`src/rtl/anc_pkg.sv`:
```
// ============================================================================
// Module      : anc_pkg
// Description : Shared types and default constants for the ANC sequencer.
// Revision    : 1.0 - initial release
// ============================================================================
`default_nettype none

package anc_pkg;

    typedef enum logic [2:0] {
        ST_IDLE = 3'd0,
        ST_LP   = 3'd1,
        ST_LMS  = 3'd2,
        ST_FIR  = 3'd3,
        ST_DONE = 3'd4
    } anc_seq_state_t;

    localparam int ANC_WARMUP_SAMPLES = 256;
    localparam int ANC_TIMEOUT_CYCLES = 1024;
    localparam int ANC_OVR_CNT_W      = 16;

endpackage

`default_nettype wire

```
`src/rtl/anc_watchdog.sv`:
```
// ============================================================================
// Module      : anc_watchdog
// Description : Stage-busy cycle counter; flags expiry at TIMEOUT_CYCLES-1.
// Revision    : 1.0 - initial release
// ============================================================================
`default_nettype none

module anc_watchdog
    import anc_pkg::*;
#(
    parameter int TIMEOUT_CYCLES = ANC_TIMEOUT_CYCLES
) (
    input  logic clk_i,
    input  logic rst_i,
    input  logic clear_i,
    input  logic active_i,
    output logic expire_o
);

    localparam int CNT_W = (TIMEOUT_CYCLES > 2) ? $clog2(TIMEOUT_CYCLES) : 1;
    localparam logic [CNT_W-1:0] C_LIMIT = CNT_W'(TIMEOUT_CYCLES - 1);

    logic [CNT_W-1:0] count_q;
    logic [CNT_W-1:0] count_d;

    // Clear lands on the first cycle of a stage, so cycle k of a stage reads k-1.
    always_comb begin
        count_d = count_q;
        if (clear_i) begin
            count_d = '0;
        end else if (active_i && (count_q != C_LIMIT)) begin
            count_d = count_q + CNT_W'(1);
        end
    end

    always_ff @(posedge clk_i) begin
        if (rst_i) begin
            count_q <= '0;
        end else begin
            count_q <= count_d;
        end
    end

    assign expire_o = active_i && (count_q == C_LIMIT);

endmodule

`default_nettype wire

```
`src/rtl/anc_sequencer.sv`:
```
// ============================================================================
// Module      : anc_sequencer
// Description : Per-sample LP -> LMS -> FIR scheduler with warm-up gating and
//               overrun detection. Optional watchdog: ANC_WATCHDOG_EN.
// Revision    : 1.0 - initial release
// ============================================================================
`default_nettype none

module anc_sequencer
    import anc_pkg::*;
#(
    parameter int WARMUP_SAMPLES = ANC_WARMUP_SAMPLES,
    parameter int TIMEOUT_CYCLES = ANC_TIMEOUT_CYCLES
) (
    input  logic                     clk_in,
    input  logic                     rst_in,
    input  logic                     sample_strobe_in,
    input  logic                     adapt_en_in,
    output logic                     lp_start_out,
    input  logic                     lp_done_in,
    output logic                     lms_start_out,
    input  logic                     lms_done_in,
    output logic                     fir_start_out,
    input  logic                     fir_done_in,
    output logic                     out_valid_out,
    output logic                     busy_out,
    output logic                     warmup_done_out,
    output logic                     overrun_out,
    output logic [ANC_OVR_CNT_W-1:0] overrun_count_out,
    output logic                     timeout_out
);

    localparam int SCNT_W = (WARMUP_SAMPLES > 0) ? $clog2(WARMUP_SAMPLES + 1) : 1;
    localparam logic [SCNT_W-1:0] C_WARM_LIMIT = SCNT_W'(WARMUP_SAMPLES);

    anc_seq_state_t state_q, state_d;
    logic                     pending_q, pending_d;
    logic                     overrun_q, overrun_d;
    logic [ANC_OVR_CNT_W-1:0] ovr_cnt_q, ovr_cnt_d;
    logic [SCNT_W-1:0]        sample_cnt_q, sample_cnt_d;
    logic                     lp_start_q, lp_start_d;
    logic                     lms_start_q, lms_start_d;
    logic                     fir_start_q, fir_start_d;

    logic in_stage;
    logic warmup_done;
    logic timeout;

    assign in_stage    = (state_q == ST_LP) || (state_q == ST_LMS) || (state_q == ST_FIR);
    assign warmup_done = (sample_cnt_q == C_WARM_LIMIT);

`ifdef ANC_WATCHDOG_EN
    logic stage_done;
    logic wd_clear;
    logic wd_expire;

    assign stage_done = ((state_q == ST_LP)  && lp_done_in)  ||
                        ((state_q == ST_LMS) && lms_done_in) ||
                        ((state_q == ST_FIR) && fir_done_in);
    assign wd_clear   = (state_d != state_q) &&
                        ((state_d == ST_LP) || (state_d == ST_LMS) || (state_d == ST_FIR));

    anc_watchdog #(
        .TIMEOUT_CYCLES (TIMEOUT_CYCLES)
    ) u_watchdog (
        .clk_i    (clk_in),
        .rst_i    (rst_in),
        .clear_i  (wd_clear),
        .active_i (in_stage),
        .expire_o (wd_expire)
    );

    // A done arriving on the expiry cycle still wins.
    assign timeout = wd_expire && !stage_done;
`else
    logic unused_timeout_cfg;
    assign unused_timeout_cfg = (TIMEOUT_CYCLES > 0);
    assign timeout            = 1'b0;
`endif

    always_comb begin
        state_d      = state_q;
        pending_d    = pending_q;
        overrun_d    = 1'b0;
        ovr_cnt_d    = ovr_cnt_q;
        sample_cnt_d = sample_cnt_q;

        case (state_q)
            ST_IDLE: begin
                if (sample_strobe_in || pending_q) begin
                    state_d   = ST_LP;
                    pending_d = pending_q && sample_strobe_in;
                end
            end
            ST_LP: begin
                if (lp_done_in) begin
                    state_d = (adapt_en_in && warmup_done) ? ST_LMS : ST_FIR;
                end
            end
            ST_LMS: begin
                if (lms_done_in) begin
                    state_d = ST_FIR;
                end
            end
            ST_FIR: begin
                if (fir_done_in) begin
                    state_d = ST_DONE;
                end
            end
            ST_DONE: begin
                if (!warmup_done) begin
                    sample_cnt_d = sample_cnt_q + SCNT_W'(1);
                end
                // A strobe here with a sample already pending starts one and keeps the other queued.
                if (sample_strobe_in || pending_q) begin
                    state_d   = ST_LP;
                    pending_d = pending_q && sample_strobe_in;
                end else begin
                    state_d = ST_IDLE;
                end
            end
            default: begin
                state_d = ST_IDLE;
            end
        endcase

        if (in_stage && sample_strobe_in) begin
            if (!pending_q) begin
                pending_d = 1'b1;
            end else begin
                overrun_d = 1'b1;
                if (ovr_cnt_q != '1) begin
                    ovr_cnt_d = ovr_cnt_q + ANC_OVR_CNT_W'(1);
                end
            end
        end

        if (timeout) begin
            state_d = ST_IDLE;
        end
    end

    assign lp_start_d  = (state_d == ST_LP)  && (state_q != ST_LP);
    assign lms_start_d = (state_d == ST_LMS) && (state_q != ST_LMS);
    assign fir_start_d = (state_d == ST_FIR) && (state_q != ST_FIR);

    always_ff @(posedge clk_in) begin
        if (rst_in) begin
            state_q      <= ST_IDLE;
            pending_q    <= 1'b0;
            overrun_q    <= 1'b0;
            ovr_cnt_q    <= '0;
            sample_cnt_q <= '0;
            lp_start_q   <= 1'b0;
            lms_start_q  <= 1'b0;
            fir_start_q  <= 1'b0;
        end else begin
            state_q      <= state_d;
            pending_q    <= pending_d;
            overrun_q    <= overrun_d;
            ovr_cnt_q    <= ovr_cnt_d;
            sample_cnt_q <= sample_cnt_d;
            lp_start_q   <= lp_start_d;
            lms_start_q  <= lms_start_d;
            fir_start_q  <= fir_start_d;
        end
    end

    assign lp_start_out      = lp_start_q;
    assign lms_start_out     = lms_start_q;
    assign fir_start_out     = fir_start_q;
    assign out_valid_out     = (state_q == ST_DONE);
    assign busy_out          = (state_q != ST_IDLE);
    assign warmup_done_out   = warmup_done;
    assign overrun_out       = overrun_q;
    assign overrun_count_out = ovr_cnt_q;
    assign timeout_out       = timeout;

endmodule

`default_nettype wire
```
`config.mk`:
```
export PLATFORM = asap7
export DESIGN_NAME = anc_sequencer
export DESIGN_NICKNAME = d
export VERILOG_FILES = /design/src/rtl/anc_pkg.sv /design/src/rtl/anc_watchdog.sv /design/src/rtl/anc_sequencer.sv
export SDC_FILE = /design/constraint.sdc
export NUM_CORES = 1
export LEC_CHECK = 0
export BUFFER_PORTS_ARGS = -buffer_cell BUFx2_ASAP7_75t_R
export CORE_UTILIZATION = 49
export CORNER = BC
export CTS_CLUSTER_DIAMETER = 30
export DETAILED_ROUTE_END_ITERATION = 12
export PLACE_DENSITY_LB_ADDON = 0.15
export SLEW_MARGIN = 20
export SYNTH_ARGS = -nofsm -noshare
export SYNTH_HDL_FRONTEND = slang
export SYNTH_HIERARCHICAL = 1
export SYNTH_MINIMUM_KEEP_SIZE = 0
export SYNTH_SLANG_ARGS = --single-unit
```
`constraint.sdc`:
```
# times in ps, capacitances in fF
create_clock -name clk_in -period 180 [get_ports clk_in]
set_clock_uncertainty 5 [all_clocks]
set_input_delay 9 -clock clk_in [delete_from_list [all_inputs] [get_ports clk_in]]
set_output_delay 9 -clock clk_in [all_outputs]
set_load 0.5 [all_outputs]
```
`asap7_excerpts/config.mk`:
```
# Excerpt of asap7/config.mk
# The design's config.mk overrides what is set with ?=.
export DONT_USE_CELLS          = *x1p*_ASAP7* *xp*_ASAP7*
export DONT_USE_CELLS          += SDF* ICG*
export PLACE_DENSITY ?= 0.60
export MIN_ROUTING_LAYER       ?= M2
export MIN_CLK_ROUTING_LAYER   ?= M4
export MAX_ROUTING_LAYER       ?= M7
```
`asap7_excerpts/tech.lef`:
```
# Excerpt of asap7/lef/asap7_tech_1x_201209.lef
LAYER M2
  TYPE ROUTING ;
  DIRECTION HORIZONTAL ;
  WIDTH 0.018 ;
  PITCH 0.045 0.036 ;
END M2
LAYER M3
  TYPE ROUTING ;
  DIRECTION VERTICAL ;
  PITCH 0.036 ;
  WIDTH 0.018 ;
END M3
LAYER M4
  TYPE ROUTING ;
  DIRECTION HORIZONTAL ;
  PITCH 0.048 ;
  WIDTH 0.024 ;
END M4
LAYER M5
  TYPE ROUTING ;
  DIRECTION VERTICAL ;
  PITCH 0.048 ;
  WIDTH 0.024 ;
END M5
LAYER M6
  TYPE ROUTING ;
  DIRECTION HORIZONTAL ;
  PITCH 0.064 ;
  WIDTH 0.032 ;
END M6
LAYER M7
  TYPE ROUTING ;
  DIRECTION VERTICAL ;
  PITCH 0.064 ;
  WIDTH 0.032 ;
  TYPE ROUTING ;
  DIRECTION VERTICAL ;
END M7
# Excerpt of asap7/lef/asap7sc7p5t_28_R_1x_220121a.lef
SITE asap7sc7p5t
  CLASS CORE ;
  SIZE 0.054 BY 0.270 ;
END asap7sc7p5t
```
`asap7_excerpts/setRC.tcl`:
```
# Excerpt of asap7/setRC.tcl
# Resistance in kohm and capacitance in fF, per um of wire. Final timing uses extracted values instead.
set_layer_rc -layer M2 -resistance 4.62311E-02 -capacitance 1.84542E-01
set_layer_rc -layer M3 -resistance 3.63251E-02 -capacitance 1.53955E-01
set_layer_rc -layer M4 -resistance 2.03083E-02 -capacitance 1.89434E-01
set_layer_rc -layer M5 -resistance 1.93005E-02 -capacitance 1.71593E-01
set_layer_rc -layer M6 -resistance 1.18619E-02 -capacitance 1.76146E-01
set_layer_rc -layer M7 -resistance 1.25311E-02 -capacitance 1.47030E-01
set_wire_rc -signal -resistance 3.23151E-02 -capacitance 1.73323E-01
set_wire_rc -clock -resistance 5.13971E-02 -capacitance 1.44549E-01
```
`asap7_excerpts/cells.lib`:
```
/* Excerpt of the cell library that the flow read, with its values unchanged. Cells: for some kinds
   of gate, the type with the most total area after synthesis of run 1. It also covers part of the
   worst setup path after layout of run 1. Delay tables are given for some arcs of that path. The
   other tables are samples, cut to their first index points. All files have the units and
   conditions of the first. Everything else is left out. */
/* asap7/lib/NLDM/asap7sc7p5t_INVBUF_RVT_FF_nldm_220122.lib.gz */
library (asap7sc7p5t_INVBUF_RVT_FF_nldm_211120) {
  delay_model : table_lookup;
  capacitive_load_unit (1,ff);
  leakage_power_unit : "1pW";
  time_unit : "1ps";
  voltage_unit : "1V";
  nom_temperature : 0;
  nom_voltage : 0.77;
  operating_conditions (PVT_0P77V_0C) {
    process : 1;
    temperature : 0;
    voltage : 0.77;
  }
  cell (INVx1_ASAP7_75t_R) {
    area : 0.04374;
    leakage_power () {
      value : 32.6162;
    }
    pin (Y) {
      direction : output;
      function : "!A";
    }
    pin (A) {
      direction : input;
      capacitance : 0.683716;
    }
  }
}
/* asap7/lib/NLDM/asap7sc7p5t_SIMPLE_RVT_FF_nldm_211120.lib.gz */
library (asap7sc7p5t_SIMPLE_RVT_FF_nldm_250407) {
  lu_table_template (delay_template_7x7) {
    variable_1 : input_net_transition;
    variable_2 : total_output_net_capacitance;
  }
  cell (AND3x1_ASAP7_75t_R) {
    area : 0.08748;
    cell_leakage_power : 64.4823;
    leakage_power () {
      value : 64.4823;
    }
    pin (Y) {
      direction : output;
      function : "(A * B * C)";
    }
    pin (A) {
      direction : input;
      capacitance : 0.653322;
    }
    pin (B) {
      direction : input;
      capacitance : 0.612447;
    }
    pin (C) {
      direction : input;
      capacitance : 0.645417;
    }
  }
  cell (NAND2x2_ASAP7_75t_R) {
    area : 0.1458;
    pin (Y) {
      direction : output;
      function : "(!A) + (!B)";
      timing () {
        related_pin : "A";
        timing_sense : negative_unate;
        timing_type : combinational;
        cell_rise (delay_template_7x7) {
          index_1 ("5, 10, 20, 40, 80, 160, 320");
          index_2 ("1.44, 2.88, 5.76, 11.52, 23.04, 46.08, 92.16");
          values ( \
            "7.70223, 9.71987, 13.6363, 21.3366, 36.6264, 67.135, 128.084", \
            "9.34862, 11.3785, 15.3199, 23.0438, 38.3531, 68.8662, 129.848", \
            "12.2252, 14.6549, 18.7669, 26.515, 41.8539, 72.3806, 133.367", \
            "16.3774, 19.5022, 24.8643, 33.517, 48.88, 79.4439, 140.475", \
            "22.4811, 26.5498, 33.5988, 44.9362, 62.9085, 93.5507, 154.657", \
            "31.7285, 37.1278, 46.3945, 61.2255, 84.9883, 121.485, 183.076", \
            "46.8582, 53.7978, 65.5195, 85.1937, 116.415, 164.683, 238.864" \
          );
        }
      }
    }
    pin (A) {
      direction : input;
      capacitance : 2.09909;
    }
    pin (B) {
      direction : input;
      capacitance : 2.22176;
    }
  }
  cell (OR5x1_ASAP7_75t_R) {
    area : 0.11664;
    pin (Y) {
      direction : output;
      function : "(A) + (B) + (C) + (D) + (E)";
      timing () {
        related_pin : "E";
        timing_sense : positive_unate;
        timing_type : combinational;
        cell_fall (delay_template_7x7) {
          index_1 ("5, 10, 20, 40, 80, 160, 320");
          index_2 ("0.72, 1.44, 2.88, 5.76, 11.52, 23.04, 46.08");
          values ( \
            "31.5083, 34.6834, 39.835, 48.3359, 63.0679, 90.3514, 143.77", \
            "32.3439, 35.5111, 40.6736, 49.1681, 63.9006, 91.1815, 144.6", \
            "33.7983, 36.968, 42.1233, 50.6051, 65.3382, 92.6386, 146.06", \
            "36.176, 39.3605, 44.5211, 53.0345, 67.7755, 95.0875, 148.482", \
            "39.1863, 42.4702, 47.7857, 56.4203, 71.3412, 98.781, 152.188", \
            "43.464, 46.8916, 52.3713, 61.2829, 76.4368, 104.05, 157.606", \
            "50.9656, 54.6716, 60.5459, 69.905, 85.5438, 113.487, 167.243" \
          );
        }
      }
    }
    pin (A) {
      direction : input;
      capacitance : 0.56734;
    }
    pin (B) {
      direction : input;
      capacitance : 0.522478;
    }
    pin (C) {
      direction : input;
      capacitance : 0.520474;
    }
    pin (D) {
      direction : input;
      capacitance : 0.52088;
    }
    pin (E) {
      direction : input;
      capacitance : 0.561649;
    }
  }
}
/* asap7/lib/NLDM/asap7sc7p5t_SEQ_RVT_FF_nldm_220123.lib */
library (asap7sc7p5t_SEQ_RVT_FF_nldm_220123) {
  lu_table_template (delay_template_7x7) {
    variable_1 : input_net_transition;
    variable_2 : total_output_net_capacitance;
  }
  power_lut_template (passive_power_template_7x1) {
    variable_1 : input_transition_time;
  }
  cell (DFFHQNx1_ASAP7_75t_R) {
    area : 0.2916;
    leakage_power () {
      value : 150.698;
    }
    pin (QN) {
      direction : output;
      function : "IQN";
      timing () {
        related_pin : "CLK";
        timing_sense : non_unate;
        timing_type : rising_edge;
        cell_fall (delay_template_7x7) {
          index_1 ("5, 10, 20, 40, 80, 160, 320");
          index_2 ("0.72, 1.44, 2.88, 5.76, 11.52, 23.04, 46.08");
          values ( \
            "32.221, 35.789, 41.5655, 50.4255, 65.2031, 92.4605, 145.878", \
            "33.746, 37.3171, 43.095, 51.954, 66.7169, 93.9906, 147.409", \
            "36.461, 40.0331, 45.8049, 54.6668, 69.46, 96.7046, 150.123", \
            "40.3932, 43.9543, 49.7248, 58.5865, 73.3693, 100.627, 154.045", \
            "45.564, 49.1282, 54.8955, 63.7651, 78.5317, 105.809, 159.231", \
            "52.3004, 55.8437, 61.6145, 70.4879, 85.2735, 112.537, 165.966", \
            "60.604, 64.1543, 69.9242, 78.7897, 93.5819, 120.861, 174.31" \
          );
        }
      }
    }
    pin (CLK) {
      direction : input;
      capacitance : 0.52201;
      internal_power () {
        when : "(!D * !QN)";
        fall_power (passive_power_template_7x1) {
          index_1 ("5, 10, 20");
          values ( \
            "0.729938, 0.724046, 0.718802" \
          );
        }
      }
    }
    pin (D) {
      direction : input;
      capacitance : 0.62135;
    }
    ff (IQN,IQNN) {
      clocked_on : "CLK";
      next_state : "!D";
    }
  }
}
```
## After elaboration in Yosys (flattened, before gate mapping)

Cells that the tools add are included.

- Register bits after elaboration: 33
- Bits in latches: 0
- Bits in writable memories: 0
- ROM bits: 0
- Input bits: 7
- Output and inout port bits: 24
- Word-level logic and storage cells: 51
- Memories: 0

- Add/subtract/negate cells: 2
- Multipliers: 0
- Div/mod/pow operators: 0
- Order comparisons: 0
- Eq/ne operators: 12
- Shift-type cells: 0
- Mux-type cells: 12
- Bitwise gates (word level): 2
- Reduce and logical (&&, ||, !) cells: 15

Operator list:

| cell | number |
|---|---|
| 16-bit by 1-bit adder with 16-bit output (second input constant) | 1 |
| 16-bit != test (second input constant) | 1 |
| 3-bit case mux with 5 select lines | 1 |
| 3-bit by 2-bit == test with 1-bit output (second input constant) | 4 |
| 3-bit 2-to-1 mux | 4 |
| 9-bit by 1-bit adder with 9-bit output (second input constant) | 1 |
| 9-bit == test (second input constant) | 1 |
| 1-bit 2-to-1 mux | 7 |
| 3-bit by 1-bit == test with 1-bit output (second input constant) | 2 |
| 1-bit logical AND | 6 |
| 3-bit by 2-bit != test with 1-bit output (second input constant) | 2 |
| 2-bit OR reduction | 2 |
| 3-bit == test (second input constant) | 1 |
| 3-bit zero test | 1 |
| 1-bit logical OR | 3 |
| 3-bit by 1-bit != test with 1-bit output (second input constant) | 1 |
| 3-bit AND reduction | 1 |
| 3-bit nonzero test | 1 |
| 1-bit inverter | 2 |
| 2-bit AND reduction | 1 |

## Longest topological paths before layout

Gate-level depths: netlist of run 1.

- Depth in word-level cells: 7
- Mapped depth: 6
- Mapped depth without buffers: 5

## Least setup slack after synthesis of run 1

Ideal clock, no wire load.

- Path kind: register to register
- Start: register ovr_cnt_q[9], in the netlist overrun_count_out[9]
- End: register ovr_cnt_q[9], in the netlist overrun_count_out[9]
- Data arrival time: 187.1 ps
- Required time: 159.8 ps
- Path slack: -27.3 ps
- Cell stages (with the launch flop): 6
- Buffers on the path: 0
- Clock period less this slack: 207.3 ps
- Cell sequence: DFFHQNx1 OR5x1 OR4x2 NAND2x2 OR3x4 AND3x2

- Cells in the longest elaborated chain, start to end: 2
- Elaborated cells between the ends (all ways): 3
- Classes of those cells: 1 x add/sub; 1 x eq/ne; 1 x reduce/logical

RTL lines:

| element | RTL line | text |
|---|---|---|
| start: declaration | anc_sequencer.sv:39 | `logic [ANC_OVR_CNT_W-1:0] ovr_cnt_q, ovr_cnt_d;` |
| start signal: assignment | anc_sequencer.sv:161 | `ovr_cnt_q <= ovr_cnt_d;` |
| branches (longest 2 deep; another with 16-bit by 1-bit adder with 16-bit output) | -- |  |

Several ways; the timed one is not identified.
A chain may end at the register's enable or synchronous reset.

## Worst setup path in the final report of run 1

- Start: register ovr_cnt_q[4], in the netlist overrun_count_out[4]
- End: register ovr_cnt_q[9], in the netlist overrun_count_out[9]

The elaborated chain is that of the path after synthesis.

## Use of the excerpt's cells after synthesis of run 1

Cells by type:

| library cell | number | area (um2) |
|---|---|---|
| DFFHQNx1 | 33 | 9.623 |
| AND3x1 | 16 | 1.400 |
| INVx1 | 29 | 1.268 |
| OR5x1 | 5 | 0.583 |
| NAND2x2 | 2 | 0.292 |
| other types (23) | 98 | 9.987 |
| all cells | 183 | 23.153 |

## Cell delays on the worst setup path of the routed design of run 1

Loads are pin plus wire capacitance. Wire resistance can move a delay away from a plain table lookup.

- Path kind: register to register
- Launch clock arrival: 36.5 ps

Arcs:

| library cell | arc | edge in and out | wire delay to the input (ps) | input transition (ps) | fanout | output load (fF) | arc delay (ps) |
|---|---|---|---|---|---|---|---|
| DFFHQNx1 | CLK to QN | rise to fall | 0.0 | 21.7 | 2 | 1.45 | 40.4 |
| OR5x1 | E to Y | fall to fall | 0.1 | 17.4 | 2 | 1.62 | 37.2 |
| OR4x2 | C to Y | fall to fall | 0.2 | 16.4 | 6 | 6.35 | 42.1 |
| NAND2x2 | A to Y | fall to rise | 0.9 | 26.1 | 5 | 5.16 | 19.5 |
| OR3x4 | A to Y | rise to rise | 0.5 | 24.1 | 2 | 1.85 | 19.7 |
| AND3x2 | B to Y | rise to rise | 0.1 | 7.3 | 1 | 0.67 | 19.4 |

- Data arrival time: 216.5 ps
- Required time: 205.7 ps
- Path slack: -10.8 ps

==> results of run 1 <==
==> report_power, final <==
part / internal (mW) / leakage, nW / total (mW) / switching (mW)
clock: 0.119 / 0.718 / 0.214 / 0.0953
sequential: 0.284 / 5.47 / 0.288 / 0.00393
combinational: 0.0407 / 18.3 / 0.0786 / 0.0379
==> timing repair <==
item                       in CTS  in global routing
setup buffers                   6                  7
hold endpoints to repair       11                  0
hold buffers                    7                  0
pin swaps                      11                 14
resized for setup               0                  2
setup endpoints to repair      16                 21
cloned                          1                  0
==> worst max path at each step <==
stage / start / end
6_report: overrun_count_out[4] / overrun_count_out[9]
5_1_grt: overrun_count_out[3] / overrun_count_out[11]
4_1_cts: overrun_count_out[12] / overrun_count_out[11]
3_5_place_dp: overrun_count_out[3] / overrun_count_out[9]
3_3_place_gp: overrun_count_out[4] / overrun_count_out[9]
2_1_floorplan: overrun_count_out[9] / overrun_count_out[9]
==> state kept, by name (all words and copies together) (netlist names) <==
signal and count:
sample_cnt_q 9, overrun_out 1, state_q 3, overrun_count_out 16
pending_q 1, lp_start_out 1, fir_start_out 1, lms_start_out 1
==> placed cells by master (no fill, tap or decap) <==
cell / count
AND2x2: 10
AND3x1: 16
AND3x2: 1
AND4x1: 5
AND4x2: 4
AO21x1: 8
AOI21x1: 3
BUFx12: 2
BUFx2: 42
BUFx3: 48
BUFx6f: 1
DFFHQNx1: 32
DFFHQNx2: 1
INVx1: 29
NAND2x1: 8
NAND2x2: 3
NOR2x1: 11
NOR2x2: 1
NOR3x1: 2
OA211x2: 3
OA21x2: 5
OAI21x1: 4
OR2x2: 6
OR3x1: 5
OR3x4: 1
OR4x1: 4
OR4x2: 2
OR5x1: 5
TIELOx1: 1
XNOR2x1: 1
XNOR2x2: 6
XOR2x2: 1
==> cell usage after synthesis, types with 5 or more instances <==
cell type  count  share of area
OR3x1          5          0.019
BUFx2          5          0.016
AND4x1         5          0.022
OR5x1          5          0.025
NAND2x1        8          0.030
AND2x2        10          0.038
AND3x1        16          0.060
INVx1         29          0.055
AO21x1         8          0.030
DFFHQNx1      33           0.42
OA21x2         5          0.022
NOR2x1        12          0.045
OR2x2          6          0.023
XNOR2x2        6          0.042
==> worst max-delay path, delay by kind of cell, from the launching register on <==
kind             cells  cell delay, ps
DFF                  1              40
and+or+nand+nor      5             138
==> per-layer routing <==
metal	vias to the layer above	routed length, microns	GRT usage
M1	781	-	-
M2	978	164	0.151
M3	106	234	0.162
M4	27	37	0.0296
M5	2	19	0.0255
M6	0	0	0
M7	-	0	0
==> cell families (layout without fill, tap and decap cells) <==
family                 Yosys count  in the layout  share of synthesized area
buffers and inverters           35            122                     0.0768
other                            1              1                    0.00189
AO/OA/AOI/OAI                   23             23                      0.103
AND/OR/NAND/NOR                 83             84                      0.347
flip-flops                      33             33                      0.416
XOR/XNOR                         8              8                     0.0560
==> per-stage QoR <==
step	total power, mW	setup TNS, ps	cells	hold WS, ps	area, sq um
3_3_place_gp	0.369	-192	292	22.0	29.4
3_5_place_dp	0.370	-217	292	22.0	29.4
5_1_grt	0.593	-135	321	1.67	32.2
4_1_cts	0.581	-75.0	314	1.41	31.4
6_report	0.581	-77.8	321	2.35	32.2
2_1_floorplan	0.348	-274	183	4.01	23.2
==> area by class of cell <==
cell class | count | area [sq um]
timing repair buffer | 85 | 6.97
inverter | 29 | 1.27
fill | 265 | 13.7
clock buffer | 8 | 0.904
multi-input combinational | 115 | 11.9
sequential | 33 | 9.64
tap | 50 | 1.46
tie | 1 | 0.0437
==> flow_metrics.tcl, run 1 <==
set metrics [dict create \
    outcome "finished, violations left" \
    failed_checks "negative setup slack" \
    finish.utilization 0.701 \
    crit_required_ps 206 \
    synthArstFlopShare 0 \
    hold_path_class "primary input to flip-flop" \
    route.vias.total 1894 \
    yosysSeqAreaShare 0.416 \
    fmax_mhz 5240 \
    setup.worst_path.end_class "flip-flop" \
    cts-root-buf "BUFx2" \
    grt-ovfl-total 0 \
    post_synth_inst_count 183 \
    unique_cell_type_count_in_the_yosys_netlist 28 \
    critPathMaxFanout 6 \
    clkLatencyLatePin_ps 38 \
    synthesis.area_per_instance_sq_um 0.127 \
    path_class "flip-flop to flip-flop" \
    min_to "lms_start_out" \
    cts.sink_count 33 \
    hold-path-cell-count 4 \
    ratio_of_cells_with_drive_above_1_in_the_final_layout 0.506 \
    post_synth_instance_area_sq_um 23.2 \
    first_pass_grt_wire_length_microns 766 \
    post-route-worst-setup-slack_ps -10.8 \
    ys_ff_latch 33 \
    timing.reg2reg.worst_path_depth 5 \
    clock_tree.htree_level_count 2 \
    worstReg2RegEnd "overrun_count_out[9]" \
    drt-pass1-iter-count 3 \
    drt_drc_violations_left 0 \
    cts_buffer_depth 2 \
    cp-start-kind "flip-flop" \
    wirelength_microns 456 \
    final_max_slew_viol_count 0 \
    numPortBuffers 29 \
    timing.final.crit_period_ps 191 \
    timing.final.setup_violations 12 \
    initial_drt_markers 10 \
    die_width_microns 8.87 \
    detail_route.wl_per_cell_microns 1.42 \
    worst_setup_hold_path_clk_slew_ps 24 \
    worstMarginPinSlew_ps 31.6 \
    regToRegSetupSlack_ps -11 \
    rsz0062_at_grt "yes" \
    core.rowCount 25 \
    die_height_microns 8.87 \
    finalWeightedCongestion 0.515 \
    num_antenna_cells 0 \
    relSlewSlack 0.901 \
    final-hold-violation-count 0 \
    power_leakage_nw 24.4 \
    vdd_drop_max_mv 4.55 \
    post_drt_via_cell_ratio 5.90 \
    post-place-ws_ps -23.0 \
    dp.final_hpwl_microns 334 \
    crit_path_max_incr_delay_ps 42 \
    grt_pass1_vias 1884 \
    final_antenna_net_count 0 \
    flow.area_growth_from_synthesis_pct 39.0 \
    die_area_sq_um 78.7 \
    ys_dominant_reg_cell "DFFHQNx1" \
    grt_usage 0.0759 \
    power_per_cell_area_mw_per_mm2 18000 \
    data_arrival_at_the_endpoint_of_the_critical_path_ps 217 \
    placeableCoreArea_sq_um 45.9 \
    net_count_synth 190 \
    period_share 1.06 \
    floorplan.initialDensity 0.504 \
    numCtsBuffers 5 \
    worst_hold_startpoint "lp_done_in" \
    tritoncts_clock_tree "done" \
    timing.max_cap.violations 0 \
    fin_nets 277 \
    synth.yosys.warnings 32 \
    regToRegStartpoint "overrun_count_out[4]" \
    grt_start_max_net_pins 19 \
    io-pin-count 31 \
    crit_path_top_delay_cell "OR4x2" \
    worstPathCellList "OR5x1, OR4x2, NAND2x2, OR3x4, AND3x2" \
]
(Power assumes the default switching activity.)
==> run 2, diff against run 1 <==
--- a/config.mk
+++ b/config.mk
@@ -6,7 +6,8 @@
 export NUM_CORES = 1
 export LEC_CHECK = 0
 export BUFFER_PORTS_ARGS = -buffer_cell BUFx2_ASAP7_75t_R
-export CORE_UTILIZATION = 49
+export CAP_MARGIN = 20
+export CORE_UTILIZATION = 40
 export CORNER = BC
 export CTS_CLUSTER_DIAMETER = 30
 export DETAILED_ROUTE_END_ITERATION = 12
==> constraint.sdc (replaced) <==
# times in ps, capacitances in fF
create_clock -name clk_in -period 195 [get_ports clk_in]
set_clock_uncertainty 5 [all_clocks]
set_input_delay 9.75 -clock clk_in [delete_from_list [all_inputs] [get_ports clk_in]]
set_output_delay 9.75 -clock clk_in [all_outputs]
set_load 0.5 [all_outputs]
==> flow_metrics.tcl, run 2 (synthesis results as in run 1) <==
set metrics [dict create \
    outcome "complete, no violations" \
    core.rowCount 27 \
    worst_setup_hold_path_clk_slew_ps 23 \
    grt_start_max_net_pins 13 \
    data_arrival_at_the_endpoint_of_the_critical_path_ps 219 \
    multi_input_area_sq_um 11.7 \
    power_per_cell_area_mw_per_mm2 15700 \
    post_drt_via_cell_ratio 5.71 \
    wirelength_microns 457 \
    seq_cell_area_sq_um 9.64 \
    cts.sink_count 33 \
    grt_pass1_vias 1797 \
    worstPathCellList "OR5x1, BUFx3, NOR2x1, AND4x2, XNOR2x2, AND2x2" \
    final_common_cell "BUFx2" \
    dp.final_hpwl_microns 352 \
    vdd_drop_max_mv 2.77 \
    final_max_slew_viol_count 0 \
    clock_tree.htree_level_count 2 \
    path_depth 6 \
    numPortBuffers 29 \
    timing.final.crit_period_ps 192 \
    power_leakage_nw 22.2 \
    crit_path_top_delay_cell "DFFHQNx1" \
    p_seq_frac 0.553 \
    comb_power_share 0.144 \
    grt-ovfl-total 0 \
    fmax_mhz 5200 \
    die_height_microns 9.61 \
    clock_network_fraction_of_design_power 0.303 \
    placeableCoreArea_sq_um 55.1 \
    crit_required_ps 221 \
    finalWeightedCongestion 0.516 \
    fin_cells 310 \
    worstMarginPinSlew_ps 34.5 \
    net-switching-power_mw 0.124 \
    grt_usage 0.0656 \
    timing.critical_path.buf_inv 1 \
    crit_path_max_incr_delay_ps 41 \
    timing.final.setup_violations 0 \
    cts_buffer_depth 2 \
    die_area_sq_um 92.3 \
    layout_common_cells "BUFx2, BUFx3, DFFHQNx1" \
    hold-path-cell-count 4 \
    post-place-cells 293 \
    hold_path_class "primary input to flip-flop" \
    filler_cell_count 313 \
    period_share 0.987 \
    io-pin-count 31 \
    relSlewSlack 0.892 \
    timing.reg2reg.worst_path_depth 6 \
    fin_nets 262 \
    final_antenna_net_count 0 \
    num_antenna_cells 0 \
    critPathMaxFanout 5 \
    clkLatencyLatePin_ps 38 \
    numCtsBuffers 5 \
    power.switching_fraction 0.258 \
    path_class "flip-flop to flip-flop" \
    tritoncts_clock_tree "done" \
    timing.max_cap.violations 0 \
    drt-pass1-iter-count 3 \
    first_pass_grt_wire_length_microns 745 \
    p_int_mw 0.357 \
    cts-root-buf "BUFx2" \
    rsz0062_at_grt "yes" \
    floorplan.initialDensity 0.420 \
    final-hold-violation-count 0 \
    ratio_of_cells_with_drive_above_1_in_the_final_layout 0.473 \
    flow.area_growth_from_synthesis_pct 32.4 \
    largest_register_ffs 16 \
    setup.worst_path.end_class "flip-flop" \
    path_delay_family "simple AND/OR/NAND/NOR gates" \
    detail_route.wl_per_cell_microns 1.47 \
    die_width_microns 9.61 \
    initial_drt_markers 9 \
    route.vias.total 1771 \
    cp-start-kind "flip-flop" \
    finish.utilization 0.556 \
    drt_drc_violations_left 0 \
]
run 2: changes by cell type in the layout (fill, tap and decap cells not counted):
cell     change
BUFx3       -15
BUFx12       -2
BUFx2        +1
BUFx4f       +1
BUFx6f       +1
NAND2x2      -1
NOR2x1       +1
NOR2x2       -1
run 2: final timing paths:
check	start	end	slack, ps
max	overrun_count_out[4]	overrun_count_out[11]	3
min	fir_done_in	state_q[1]	3
min reg2reg	overrun_count_out[15]	overrun_count_out[15]	35
max reg2reg	overrun_count_out[4]	overrun_count_out[11]	3
run 2: through the flow:
step / total power [mW] / worst slack, ps / hold WS (ps) / area (sq um) / TNS [ps]
after detailed placement: 0.339 / -1.01 / 22.8 / 29.2 / -1.02
after floorplan: 0.321 / -10.7 / 4.76 / 23.2 / -52.0
after global placement: 0.338 / 2.13 / 22.8 / 29.2 / 0
after global routing: 0.495 / -2.51 / 0.424 / 30.7 / -7.95
after CTS: 0.481 / 1.32 / 0.756 / 30.4 / 0
final: 0.481 / 2.52 / 2.84 / 30.7 / 0
run 2: layout make-up:
class | instances | area share
Clock buffer | 8 | 0.0204
Inverter | 29 | 0.0414
Multi-Input combinational cell | 114 | 0.382
Sequential cell | 33 | 0.314
Tap cell | 54 | 0.0514
Tie cell | 1 | 0.00143
Timing Repair Buffer | 71 | 0.189
run 2: timing repair:
action,in CTS,in global routing
hold buffers,7,0
gates resized for setup,0,1
endpoints found under the hold margin,12,0
setup buffers,0,2
setup endpoints to repair,0,5
run 2: tightest hold or removal path: stages:
cell and delay, ps:
BUFx2 10, BUFx2 16, AOI21x1 7, OA21x2 16
run 2: power by group through the flow:
| stage | registers, mW | logic [mW] | clock network (mW) |
|---|---|---|---|
| after global placement | 0.276 | 0.0615 | 0 |
| after floorplan | 0.277 | 0.0438 | 0 |
| final | 0.266 | 0.0692 | 0.146 |
| after global routing | 0.266 | 0.0723 | 0.156 |
| after CTS | 0.266 | 0.0657 | 0.149 |
| after detailed placement | 0.276 | 0.0623 | 0 |
run 2: metal layers:
layer	GRT usage	vias to the layer above	routed length, microns
M1	-	750	-
M2	0.123	916	170
M3	0.141	82	229
M4	0.0319	23	38
M5	0.0219	0	19
M6	0	0	0
M7	0	-	0
==> run 3, diff against run 2 <==
--- a/config.mk
+++ b/config.mk
@@ -7,7 +7,7 @@
 export LEC_CHECK = 0
 export BUFFER_PORTS_ARGS = -buffer_cell BUFx2_ASAP7_75t_R
 export CAP_MARGIN = 20
-export CORE_UTILIZATION = 40
+export CORE_UTILIZATION = 50
 export CORNER = BC
 export CTS_CLUSTER_DIAMETER = 30
 export DETAILED_ROUTE_END_ITERATION = 12
==> flow_metrics.tcl, run 3 (synthesis results as in run 1) <==
set metrics [dict create \
    floorplan.initialDensity 0.529 \
    final_common_cell "BUFx2" \
    worstReg2RegEnd "overrun_count_out[11]" \
    setup.worst_path.end_class "flip-flop" \
    grt_start_max_net_pins 13 \
    final_max_slew_viol_count 0 \
    net-switching-power_mw 0.125 \
    cp-start-kind "flip-flop" \
    core.rowCount 24 \
    first_pass_grt_wire_length_microns 719 \
    cts.sink_count 33 \
    outcome "complete, no violations" \
    post-route-worst-setup-slack_ps 3.84 \
    ratio_of_cells_with_drive_above_1_in_the_final_layout 0.471 \
    timing.reg2reg.worst_path_depth 6 \
    maxUsedRoutingLayer "M5" \
    worstMarginPinSlew_ps 38.1 \
    routed-wl-m3_microns 232 \
    num_antenna_cells 0 \
    timing.final.setup_violations 0 \
    die_height_microns 8.80 \
    initial_drt_markers 21 \
    power_leakage_nw 21.9 \
    final-hold-violation-count 0 \
    cts-root-buf "BUFx2" \
    route.vias.total 1803 \
    regToRegStartpoint "overrun_count_out[4]" \
    cts_buffer_depth 2 \
    finalWeightedCongestion 0.514 \
    fin_nets 261 \
    wire_length_on_m2_microns 156 \
    post_cts.resized_instances 0 \
    critPathMaxFanout 5 \
    post-place-ws_ps -7.79 \
    period_share 0.980 \
    post_drt_via_cell_ratio 5.95 \
    rsz0062_at_grt "yes" \
    die_area_sq_um 77.5 \
    dp.final_hpwl_microns 334 \
    numCtsBuffers 5 \
    largest_register_ffs 16 \
    regToRegSetupSlack_ps 4 \
    timing.final.crit_period_ps 191 \
    clock_network_fraction_of_design_power 0.302 \
    fmax_mhz 5230 \
    hold_path_class "primary input to flip-flop" \
    grt_usage 0.0728 \
    critical_path.endpoint "overrun_count_out[11]" \
    path_class "flip-flop to flip-flop" \
    die_width_microns 8.80 \
    finish.utilization 0.694 \
    worst_setup_hold_path_clk_slew_ps 24 \
    crit_required_ps 221 \
    timing.max_cap.violations 0 \
    layout_common_cells "BUFx2, BUFx3, DFFHQNx1" \
    routed-wl-m4_microns 31 \
    grt_pass1_vias 1796 \
    tritoncts_clock_tree "done" \
    power.switching_fraction 0.263 \
    p_int_mw 0.351 \
    crit_start "overrun_count_out[4]" \
    detail_route.wl_per_cell_microns 1.45 \
    comb_power_share 0.139 \
    vdd_drop_max_mv 3.18 \
    hold-path-cell-count 4 \
    numPortBuffers 29 \
    wirelength_microns 439 \
    placeableCoreArea_sq_um 43.7 \
    final_antenna_net_count 0 \
    power_per_cell_area_mw_per_mm2 15700 \
    grt-ovfl-total 0 \
    p_seq_frac 0.558 \
    clock_tree.htree_level_count 2 \
    clkLatencyLatePin_ps 37 \
    io-pin-count 31 \
    filler_cell_count 241 \
    data_arrival_at_the_endpoint_of_the_critical_path_ps 217 \
    drt_drc_violations_left 0 \
    relSlewSlack 0.881 \
    flow.area_growth_from_synthesis_pct 31.0 \
    drt-pass1-iter-count 2 \
]
## run 3: changes by cell type in the layout (fill, tap and decap cells not counted), sizes merged
cell / change
BUF: -2
INV: +1
## run 3: how the worst min path moves through the flow
stage	slack [ps]	start	end
3_3_place_gp	22	fir_done_in	state_q[2]
2_1_floorplan	5	fir_done_in	state_q[2]
5_1_grt	0.02	fir_done_in	state_q[1]
3_5_place_dp	23	fir_done_in	state_q[2]
6_report	2	fir_done_in	state_q[1]
4_1_cts	1	fir_done_in	state_q[1]
## run 3: per-stage QoR
| step | instances | hold WS (ps) | cell area, sq um | power, mW | TNS [ps] |
|---|---|---|---|---|---|
| 2_1_floorplan | 183 | 4.76 | 23.2 | 0.321 | -52.0 |
| 3_3_place_gp | 283 | 22.5 | 28.7 | 0.337 | -12.1 |
| 3_5_place_dp | 283 | 23.4 | 28.7 | 0.337 | -24.3 |
| 4_1_cts | 302 | 1.20 | 30.3 | 0.477 | 0 |
| 5_1_grt | 303 | 0.0183 | 30.3 | 0.489 | -0.311 |
| 6_report | 303 | 2.16 | 30.3 | 0.476 | 0 |
## run 3: power groups by stage
stage | Combinational [mW] | Sequential [mW] | Clock, mW
floorplan | 0.0438 | 0.277 | 0
global placement | 0.0603 | 0.276 | 0
detailed placement | 0.0610 | 0.276 | 0
CTS | 0.0657 | 0.266 | 0.146
global route | 0.0696 | 0.266 | 0.153
finish | 0.0664 | 0.266 | 0.144
## run 3: cell type report
class                      instances  area (sq um)  area share
multi-input combinational        114          11.7       0.386
sequential                        33          9.64       0.318
timing repair buffer              70          5.66       0.186
tap                               48          1.40      0.0461
inverter                          29          1.27      0.0418
clock buffer                       7         0.554      0.0183
clock inverter                     1        0.0729     0.00240
tie                                1        0.0437     0.00144
## run 3: critical path: stages (launching register included)
cell and delay [ps]:
DFFHQNx1 41, OR5x1 38, BUFx3 18, NOR2x1 11
AND4x2 34, XNOR2x2 23, AND2x2 14
## run 3: per-layer routing
metal / vias up / GRT usage
M3: 77 / 0.158
M5: 0 / 0.0292
M2: 954 / 0.136
M6: 0 / 0
M4: 24 / 0.0284
M7: - / 0
M1: 748 / -
## run 3: timing repair
action / in CTS / in global routing
setup buffers: 4 / 1
setup endpoints to repair: 3 / 4
cloned: 0 / 0
endpoints found under the hold margin: 10 / 0
hold buffers: 7 / 0
pin swaps: 2 / 4
